## src/rtl/mem_ctrl.sv

```systemverilog
// Single-port memory access controller: one request at a time, IDLE -> ACCESS -> (LATCH) -> DONE.
// Define MEM_CTRL_WAIT_EN to insert WAIT extra cycles (state WAITS) before DONE.
module mem_ctrl #(
    parameter int WIDTH     = 8,
    parameter int ADDR_SIZE = 10,
    parameter int WAIT      = 2
) (
    input  logic                 clk,
    input  logic                 reset,
    input  logic                 req,
    input  logic                 we,
    input  logic [ADDR_SIZE-1:0] addr,
    input  logic [WIDTH-1:0]     wdata,
    output logic                 ack,
    output logic [WIDTH-1:0]     rdata,
    output logic                 busy,
    output logic                 mem_cs,
    output logic                 mem_wen,
    output logic [ADDR_SIZE-1:0] mem_ra,
    output logic [WIDTH-1:0]     mem_din,
    input  logic [WIDTH-1:0]     mem_dout,
    output logic [2:0]           o_dbg_state
);

    if (WAIT < 0 || WAIT > 15) begin : g_bad_wait
        $error("mem_ctrl: WAIT must be within 0..15");
    end

    typedef enum logic [2:0] {
        IDLE   = 3'd0,
        ACCESS = 3'd1,
        LATCH  = 3'd2,
`ifdef MEM_CTRL_WAIT_EN
        WAITS  = 3'd4,
`endif
        DONE   = 3'd3
    } state_t;

    state_t                 r_state;
    state_t                 w_next;
    logic                   r_we;
    logic [ADDR_SIZE-1:0]   r_addr;
    logic [WIDTH-1:0]       r_wdata;
    logic [WIDTH-1:0]       r_rdata;
    state_t                 w_after_data;

`ifdef MEM_CTRL_WAIT_EN
    localparam logic [3:0] WAIT_LOAD = 4'(WAIT);
    logic [3:0] r_wcnt;

    // Counter reloads outside WAITS so it holds WAIT on entry and expires at 1.
    always_ff @(posedge clk) begin
        if (!reset) begin
            r_wcnt <= 4'd0;
        end else if (r_state == WAITS) begin
            r_wcnt <= r_wcnt - 4'd1;
        end else begin
            r_wcnt <= WAIT_LOAD;
        end
    end

    assign w_after_data = (WAIT_LOAD != 4'd0) ? WAITS : DONE;
`else
    assign w_after_data = DONE;
`endif

    always_ff @(posedge clk) begin
        if (!reset) begin
            r_state <= IDLE;
            r_we    <= 1'b0;
            r_addr  <= '0;
            r_wdata <= '0;
            r_rdata <= '0;
        end else begin
            r_state <= w_next;
            if (r_state == IDLE && req) begin
                r_we    <= we;
                r_addr  <= addr;
                r_wdata <= wdata;
            end
            if (r_state == LATCH) begin
                r_rdata <= mem_dout;
            end
        end
    end

    always_comb begin
        w_next = IDLE;
        case (r_state)
            IDLE:   w_next = req ? ACCESS : IDLE;
            ACCESS: w_next = r_we ? w_after_data : LATCH;
            LATCH:  w_next = w_after_data;
`ifdef MEM_CTRL_WAIT_EN
            WAITS:  w_next = (r_wcnt <= 4'd1) ? DONE : WAITS;
`endif
            DONE:   w_next = IDLE;
            default: w_next = IDLE;
        endcase
    end

    // Strobes are gated by reset so an access in flight never touches memory.
    always_comb begin
        mem_cs      = (r_state == ACCESS) && reset;
        mem_wen     = mem_cs && r_we;
        mem_ra      = r_addr;
        mem_din     = r_wdata;
        ack         = (r_state == DONE) && reset;
        busy        = (r_state != IDLE);
        rdata       = r_rdata;
        o_dbg_state = r_state;
    end

endmodule

```

## config.mk

```make
export PLATFORM = asap7
export DESIGN_NAME = mem_ctrl
export DESIGN_NICKNAME = d
export VERILOG_FILES = /design/src/rtl/mem_ctrl.sv
export SDC_FILE = /design/constraint.sdc
export NUM_CORES = 1
export LEC_CHECK = 0
export BUFFER_PORTS_ARGS = -buffer_cell BUFx4_ASAP7_75t_R
export CAP_MARGIN = 40
export CORE_ASPECT_RATIO = 0.7
export CORE_UTILIZATION = 51
export CORNER = BC
export DETAILED_ROUTE_END_ITERATION = 8
export PLACE_DENSITY = 0.9
export SYNTH_ARGS = -nofsm -noshare
export SYNTH_HDL_FRONTEND = slang
export SYNTH_SLANG_ARGS = --single-unit
```

## constraint.sdc

```tcl
# times in ps, capacitances in fF
create_clock -name clk -period 350 [get_ports clk]
set_clock_uncertainty 15 [all_clocks]
set_input_delay 0 -clock clk [delete_from_list [all_inputs] [get_ports clk]]
set_output_delay 0 -clock clk [all_outputs]
set_load 3 [all_outputs]
```

==> summary.txt, run 1 <==
Setup TNS: 0 ps
Yosys reg bits: 29
Slowest Stage Delay on Critical Path: 76 ps
Placed Area: 23.7 um2
GR Util M3: 0.204
DR iter-0 viols: 21
Crit path DAT: 272 ps
WL/cell: 1.75 um
Full die area: 62.3 um2
Number of synthesis warnings: 1
WHS: 1.32 ps
CTS sink cnt: 29
RSZ-0062 raised after global routing: no
CTS tree: done
Gr busiest metal: M3
Syn nets: 165
Remaining antenna violation count after routing: 0
Crit path max fanout: 37
Clock insertion delay at the later pin of the skew report: 36 ps
CTS max path bufs: 2
Final setup fails: 0
Critical Path RT: 372 ps
Drt first pass iters: 2
Pwr dens: 12200 mW/mm2
Status: completed
CP endpoint kind: flip-flop
Seq/Total Area, Yosys: 0.481
Vias in the first global route: 1727
Clock-pin transition on the worst setup and hold timing paths: 20 ps
# Post-CTS Setup Buffers: 0
Fin crit period: 250 ps
GRT overflow: 0
Share of cells above drive strength 1: 0.658
Worst Setup SP: o_dbg_state[1]
Synth Instances: 135
Netlist cell types: 17
DRC: 0
PostCTS Resize Cnt: 0
ANT cells: 0
CTS root buffer: BUFx2
Vias/cell: 5.92
Hpwl dp: 270 um
Worst min path class: in -> reg
Detailed Route WL: 524 um
First-pass GRT wire length: 778 um
Largest net degree at the start of global routing: 38
Max Slew Vio Count: 0
Worst ir drop on vdd: 3.21 mV
GR Layer Usage M4: 0.0633
RePlAce Congestion: 0.522
Layout area overhead: 68.7%
Nets: 295
CTS Buf Count: 5
Max-Cap Viols: 0
DR vias: 1776
Post-layout util: 0.928
Hold Crit Start: mem_dout[7]
Count of final hold-check violations: 0
Core Rows: 17
Max H-tree Level: 2
Fmax: 4000 MHz
Tot GR Track Use: 0.100
Cell area after synthesis: 17.6 um2
Buffers on Ports: 61
Slowest stage cell, crit path: DFFHQNx1
Ports: 63
Leakage power: 18.5 nW
Die Y: 6.91 um
Pwr Total: 0.361 mW
Starting density of the core: 0.550
Sequence of cells on the critical path: NAND3x2 > NAND2x1 > OA211x2 > BUFx2
Period utilization: 0.714
Core area: 32.0 um2
Worst slew margin: 0.552
Die X: 9.02 um
M2 Use GR: 0.189
Reg2reg start: o_dbg_state[1]
Avg Synthesized Cell Area: 0.130 um2
Worst setup path class: reg -> reg
Design area: 29.7 um2
Critical path startpoint category: flip-flop
Worst Tran Pin Value: 143 ps
## flip-flops by register name, indices dropped and copies added (netlist names)
| register | cells |
|---|---|
| mem_din | 8 |
| mem_ra | 10 |
| o_dbg_state | 2 |
| r_we | 1 |
| rdata | 8 |
## power by group
| group | switching [mW] | internal, mW | total [mW] |
|---|---|---|---|
| sequential | 0.0124 | 0.145 | 0.158 |
| clock | 0.0455 | 0.0311 | 0.0766 |
| combinational | 0.0526 | 0.0744 | 0.127 |
| total | 0.111 | 0.251 | 0.361 |
## through the flow
step | instances | setup slack [ps]
6_report | 300 | 100
3_5_place_dp | 219 | 132
4_1_cts | 296 | 123
2_1_floorplan | 135 | 196
3_3_place_gp | 219 | 135
5_1_grt | 300 | 102
## kinds of logic after synthesis
family	after synthesis	share of synthesized area
AND/OR/NAND/NOR	35	0.187
AO/OA/AOI/OAI	30	0.195
flip-flops	29	0.481
other	1	0.00249
buffers and inverters	40	0.134
## synthesized netlist by cell type (all sizes together)
cell type | n | area share
DFFHQN | 29 | 0.48
INV | 29 | 0.073
OA211 | 27 | 0.18
NAND2 | 19 | 0.095
BUF | 11 | 0.061
OR3 | 8 | 0.040
AND2 | 3 | 0.015
AND3 | 2 | 0.010
AND4 | 2 | 0.012
AO21 | 2 | 0.010
NAND3 | 1 | 0.017
OA21 | 1 | 0.0058
TIELO | 1 | 0.0025
## placed cells by master (no fill, tap or decap), drive strengths merged
master,count
OR3,8
BUF,141
OA211,27
NAND3,1
TIELO,1
INV,30
AO21,2
OA21,1
NAND2,19
DFFHQN,29
AND4,2
AND2,3
AND3,2
## path summary, 6_finish.rpt
check / slack (ps) / cells after the start / endpoint
hold / removal: 1 / 4 / rdata[7]
setup reg to reg: 100 / 4 / mem_ra[1]
setup / recovery: 100 / 4 / mem_ra[1]
hold reg to reg: 37 / 2 / rdata[6]
## cell type report
cell class                      count  area, um2
Timing Repair Buffer              134       11.5
Clock buffer                        7      0.554
Tie cell                            1     0.0437
Tap cell                           34      0.991
Clock inverter                      1     0.0729
Inverter                           29       1.28
Sequential cell                    29       8.46
Fill cell                          99       2.30
Multi-Input combinational cell     65       6.72
## what timing repair did
action                                  CTS  global route
endpoints found under the hold margin    29             4
hold buffers                             69             4
endpoints found under the setup margin    0             0
## critical path: cells and delay by family, from the launching register on
family	cells	cell delay [ps]
flip-flops	1	76
buffers and inverters	1	16
AND/OR/NAND/NOR	2	90
AO/OA/AOI/OAI	1	34
## layer usage
layer  share of wire  vias to the layer above  wire, um
M2              0.33                      904       173
M7                 0                        -         0
M4              0.14                       33        73
M5             0.042                        0        22
M1                 -                      693         -
M3              0.48                      146       254
M6                 0                        0         0
Power figures use the tool's default switching activity.
==> run 2, diff against run 1 <==
--- a/config.mk
+++ b/config.mk
@@ -8,10 +8,10 @@
 export BUFFER_PORTS_ARGS = -buffer_cell BUFx4_ASAP7_75t_R
 export CAP_MARGIN = 40
 export CORE_ASPECT_RATIO = 0.7
-export CORE_UTILIZATION = 51
+export CORE_UTILIZATION = 43
 export CORNER = BC
 export DETAILED_ROUTE_END_ITERATION = 8
-export PLACE_DENSITY = 0.9
+export PLACE_DENSITY = 0.82
 export SYNTH_ARGS = -nofsm -noshare
 export SYNTH_HDL_FRONTEND = slang
 export SYNTH_SLANG_ARGS = --single-unit
==> constraint.sdc (replaced) <==
# times in ps, capacitances in fF
create_clock -name clk -period 210 [get_ports clk]
set_clock_uncertainty 15 [all_clocks]
set_input_delay 0 -clock clk [delete_from_list [all_inputs] [get_ports clk]]
set_output_delay 0 -clock clk [all_outputs]
set_load 3 [all_outputs]
==> run 2 against run 1 <==
Non-clock buffer count rose by 4. Global-route usage fell by 1.6 points. Utilization down 16 points. Critical endpoint is now mem_wen. Via count down 5.2%. Critical path depth shrank 1. Largest cell class unchanged. Cell area up 1.7%.
==> summary.txt, run 2 (synthesized netlist as in run 1, its figures left out) <==
First-pass GRT wire length: 722 um
CTS max path bufs: 2
DR iter-0 viols: 35
Crit path max fanout: 13
Clock-pin transition on the worst setup and hold timing paths: 21 ps
Placed Area: 24.1 um2
Worst min path class: in -> reg
PostCTS Resize Cnt: 0
Reg2reg start: o_dbg_state[1]
Fill cells: 183
Worst slew margin: 0.781
Share of cells above drive strength 1: 0.663
Layout area overhead: 71.6%
Crit path DAT: 172 ps
Switching Fraction: 0.299
Worst setup path class: reg -> out
R2R depth: 5
Leakage power: 18.9 nW
Final setup fails: 0
Vias/cell: 5.47
Die Y: 7.35 um
WL/cell: 1.43 um
Critical path startpoint category: flip-flop
GRT overflow: 0
Drt first pass iters: 4
R2R Path End: mem_din[2]
Ports: 63
Max-Cap Viols: 0
CTS sink cnt: 29
ANT cells: 0
Largest net degree at the start of global routing: 38
Full die area: 70.9 um2
Max FFs per register: 10
Design area: 30.2 um2
Clock power share: 0.212
Combinational share of power: 0.353
Tot GR Track Use: 0.0847
Psw: 0.179 mW
Slowest stage cell, crit path: DFFHQNx1
Worst Hold End: mem_din[5]
Critical Path RT: 195 ps
Slowest Stage Delay on Critical Path: 59 ps
Pwr dens: 19800 mW/mm2
Starting density of the core: 0.450
Count of final hold-check violations: 0
Hold Crit Start: req
Status: completed
Worst Tran Pin Value: 69.9 ps
DRC: 0
Buffers on Ports: 61
Core area: 39.1 um2
Leading cell type in the layout, fill and taps excluded: BUFx2
Max Slew Vio Count: 0
Sequential power share: 0.436
Fin crit period: 187 ps
Clock insertion delay at the later pin of the skew report: 37 ps
CTS root buffer: BUFx2
Min-Delay Path Depth: 5
Max H-tree Level: 2
Cts hold-fix bufs: 74
Nets: 299
CP endpoint kind: output port
Period utilization: 0.892
RePlAce Congestion: 0.522
CTS tree: done
Remaining antenna violation count after routing: 0
Sequence of cells on the critical path: INVx2 > AND4x1 > BUFx4
Die X: 9.64 um
RSZ-0062 raised after global routing: no
Hpwl dp: 276 um
Power Internal: 0.419 mW
Most frequent cells in the layout: BUFx2 (81), BUFx4 (61), DFFHQNx1 (29)
R2r setup slk: 24 ps
Core Rows: 19
Vias in the first global route: 1716
Detailed Route WL: 439 um
CTS Buf Count: 5
Worst ir drop on vdd: 5.60 mV
Setup TNS: 0 ps
DR vias: 1684
# Post-CTS Setup Buffers: 0
Fmax: 5340 MHz
run 2: cell types whose count changed in the layout (fill, tap and decap cells not counted):
cell    delta
BUFx2      +2
BUFx6f     +1
BUFx3      +1
run 2: layout make-up:
type,instances,area (um2),share of cell area
timing repair buffer,138,11.9,0.395
sequential,29,8.46,0.280
multi-input combinational,65,6.72,0.223
inverter,29,1.28,0.0425
tap,38,1.11,0.0367
clock buffer,7,0.554,0.0184
clock inverter,1,0.0729,0.00242
tie,1,0.0437,0.00145
run 2: worst max-delay path: cells and delay by family (launching register included):
family,cells,cell delay (ps)
buffers and inverters,2,49
DFF,1,59
and+or+nand+nor,1,26
run 2: stage by stage:
stage	cells	worst slack (ps)	hold slack [ps]	util	power [mW]
2_1_floorplan	135	55.5	-3.92	-	0.378
3_3_place_gp	225	41.7	13.0	0.616	0.438
3_5_place_dp	225	38.8	13.0	0.616	0.440
4_1_cts	307	23.2	0.425	0.770	0.598
5_1_grt	308	18.7	0.0126	0.772	0.617
6_report	308	22.7	1.46	0.772	0.598
run 2: how the worst max path moves through the flow:
| stage | startpoint | endpoint | slack (ps) | cells past startpoint |
|---|---|---|---|---|
| 2_1_floorplan | o_dbg_state[0] | mem_din[0] | 56 | 5 |
| 3_3_place_gp | o_dbg_state[1] | mem_din[5] | 42 | 4 |
| 3_5_place_dp | o_dbg_state[1] | mem_ra[6] | 39 | 4 |
| 4_1_cts | o_dbg_state[0] | mem_wen | 23 | 3 |
| 5_1_grt | o_dbg_state[0] | mem_wen | 19 | 3 |
| 6_report | o_dbg_state[0] | mem_wen | 23 | 3 |
run 2: routing by layer:
layer  GRT usage  wire length [um]  vias to the layer above
M1             -                 -                      701
M2         0.153               155                      838
M3         0.170               195                      107
M4        0.0536                58                       38
M5        0.0412                29                        0
M6             0                 0                        0
M7             0                 0                        -
run 2: power by group through the flow:
stage | Combinational (mW) | Sequential [mW] | Clock (mW)
floorplan | 0.115 | 0.262 | 0
global placement | 0.169 | 0.268 | 0
detailed placement | 0.171 | 0.269 | 0
CTS | 0.210 | 0.261 | 0.128
global route | 0.220 | 0.262 | 0.136
finish | 0.211 | 0.261 | 0.127
==> run 3, diff against run 2 <==
--- a/config.mk
+++ b/config.mk
@@ -8,10 +8,10 @@
 export BUFFER_PORTS_ARGS = -buffer_cell BUFx4_ASAP7_75t_R
 export CAP_MARGIN = 40
 export CORE_ASPECT_RATIO = 0.7
-export CORE_UTILIZATION = 43
+export CORE_UTILIZATION = 47
 export CORNER = BC
 export DETAILED_ROUTE_END_ITERATION = 8
-export PLACE_DENSITY = 0.82
+export PLACE_DENSITY = 0.85
 export SYNTH_ARGS = -nofsm -noshare
 export SYNTH_HDL_FRONTEND = slang
 export SYNTH_SLANG_ARGS = --single-unit
==> constraint.sdc (replaced) <==
# times in ps, capacitances in fF
create_clock -name clk -period 195 [get_ports clk]
set_clock_uncertainty 15 [all_clocks]
set_input_delay 0 -clock clk [delete_from_list [all_inputs] [get_ports clk]]
set_output_delay 0 -clock clk [all_outputs]
set_load 3 [all_outputs]
==> run 3 against run 2 <==
Sequential power rose by 7.7%. Sequential cell count did not move. Utilization rose by 7.1 points. Power rose by 6.0%. Largest cell class unchanged. Combinational power rose by 8%.
==> summary.txt, run 3 (synthesized netlist as in run 1, its figures left out) <==
Critical path startpoint category: flip-flop
GRT overflow: 0
Crit path max fanout: 13
CTS Buf Count: 5
Crit path max-delay family: flip-flops
Place WS: 27.4 ps
Max-Cap Viols: 0
R2r setup slk: 18 ps
ANT cells: 0
First-pass GRT wire length: 742 um
Post-layout util: 0.843
Clock-pin transition on the worst setup and hold timing paths: 19 ps
CTS max path bufs: 2
Layout area overhead: 68.7%
Worst Tran Pin Value: 53.9 ps
Ports: 63
Crit path DAT: 170 ps
Wl on M2: 166 um
Worst Setup SP: o_dbg_state[0]
Vias in the first global route: 1691
DR WL M3: 226 um
# Post-CTS Setup Buffers: 0
Worst ir drop on vdd: 5.37 mV
Full die area: 66.3 um2
CTS sink cnt: 29
PostCTS Resize Cnt: 0
RePlAce Congestion: 0.513
Tot GR Track Use: 0.0894
CP endpoint kind: output port
Buffers on Ports: 61
Pwr dens: 21400 mW/mm2
WL/cell: 1.52 um
Fin crit period: 185 ps
Reg2reg start: o_dbg_state[0]
RSZ-0062 raised after global routing: no
Die X: 9.31 um
Count of final hold-check violations: 0
DR iter-0 viols: 28
Hpwl dp: 290 um
Period utilization: 0.949
Clock insertion delay at the later pin of the skew report: 35 ps
Detailed Route WL: 459 um
Final WS setup: 10.0 ps
WP buf/inv: 2
Worst slew margin: 0.832
Starting density of the core: 0.500
Core Rows: 18
Slowest stage cell, crit path: DFFHQNx1
Slowest Stage Delay on Critical Path: 58 ps
Hold Crit Start: mem_dout[5]
Placed cells: 224
Leakage power: 18.6 nW
Fill cells: 128
Most frequent cells in the layout: BUFx2 (77), BUFx4 (61), DFFHQNx1 (29)
Status: completed
Max Slew Vio Count: 0
DRC: 0
Worst min path class: in -> reg
Die Y: 7.12 um
Setup TNS: 0 ps
Sequence of cells on the critical path: INVx2 > AND4x1 > BUFx4
CTS root buffer: BUFx2
Max H-tree Level: 2
CTS tree: done
Drt first pass iters: 2
Core area: 35.2 um2
Largest net degree at the start of global routing: 32
M4 wire length: 48 um
Share of cells above drive strength 1: 0.657
Max FFs per register: 10
Remaining antenna violation count after routing: 0
Fmax: 5410 MHz
Leading cell type in the layout, fill and taps excluded: BUFx2
Final setup fails: 0
Pwr Total: 0.634 mW
Vias/cell: 5.53
Worst setup path class: reg -> out
Nets: 294
DR vias: 1666
Critical Path RT: 180 ps
Non-filler instance count after layout: 301
[run 3: cell count changes in the layout (fill, tap and decap cells not counted)]
| cell | previous run | this run |
|---|---|---|
| BUFx2 | 81 | 77 |
| BUFx3 | 1 | 3 |
| BUFx4f | 1 | 0 |
| BUFx6f | 1 | 0 |
| INVx3 | 1 | 0 |
[run 3: path summary, 6_finish.rpt]
| kind | to | cells past startpoint |
|---|---|---|
| setup / recovery | mem_wen | 3 |
| hold / removal | rdata[5] | 4 |
| setup reg to reg | mem_ra[6] | 5 |
| hold reg to reg | rdata[6] | 2 |
[run 3: repair_timing]
item | 4_1_cts | 5_1_grt
setup endpoints to repair | 0 | 0
endpoints found under the hold margin | 29 | 1
hold buffers | 68 | 1
[run 3: tightest hold or removal path, stage by stage]
cell,delay (ps)
BUFx2,10
BUFx4,16
OR3x1,10
OA211x2,16
[run 3: area by class of cell]
type                            instances  area, um2  share of cell area
Clock buffer                            8      0.583              0.0197
Sequential cell                        29       8.46               0.285
Tap cell                               36       1.05              0.0354
Timing Repair Buffer                  133       11.5               0.388
Inverter                               29       1.28              0.0433
Tie cell                                1     0.0437             0.00147
Multi-Input combinational cell         65       6.72               0.227
[run 3: report_power, final]
group / internal [mW] / switching, mW / total [mW] / leakage [nW]
Combinational: 0.132 / 0.0940 / 0.227 / 13.6
Clock: 0.0539 / 0.0729 / 0.127 / 0.348
Sequential: 0.261 / 0.0192 / 0.281 / 4.69
Total: 0.448 / 0.186 / 0.634 / 18.6
[run 3: routing by layer]
metal,GRT usage,share of wire
M2,0.174,0.36
M3,0.183,0.49
M4,0.0494,0.10
M5,0.0313,0.037
M6,0,0
M7,0,0
[run 3: through the flow]
step           hold slack, ps  cell area, um2
2_1_floorplan           -3.92            17.6
3_3_place_gp             13.0            24.0
3_5_place_dp             13.0            24.0
4_1_cts                 0.278            29.6
5_1_grt                 0.668            29.7
6_report                 2.00            29.7
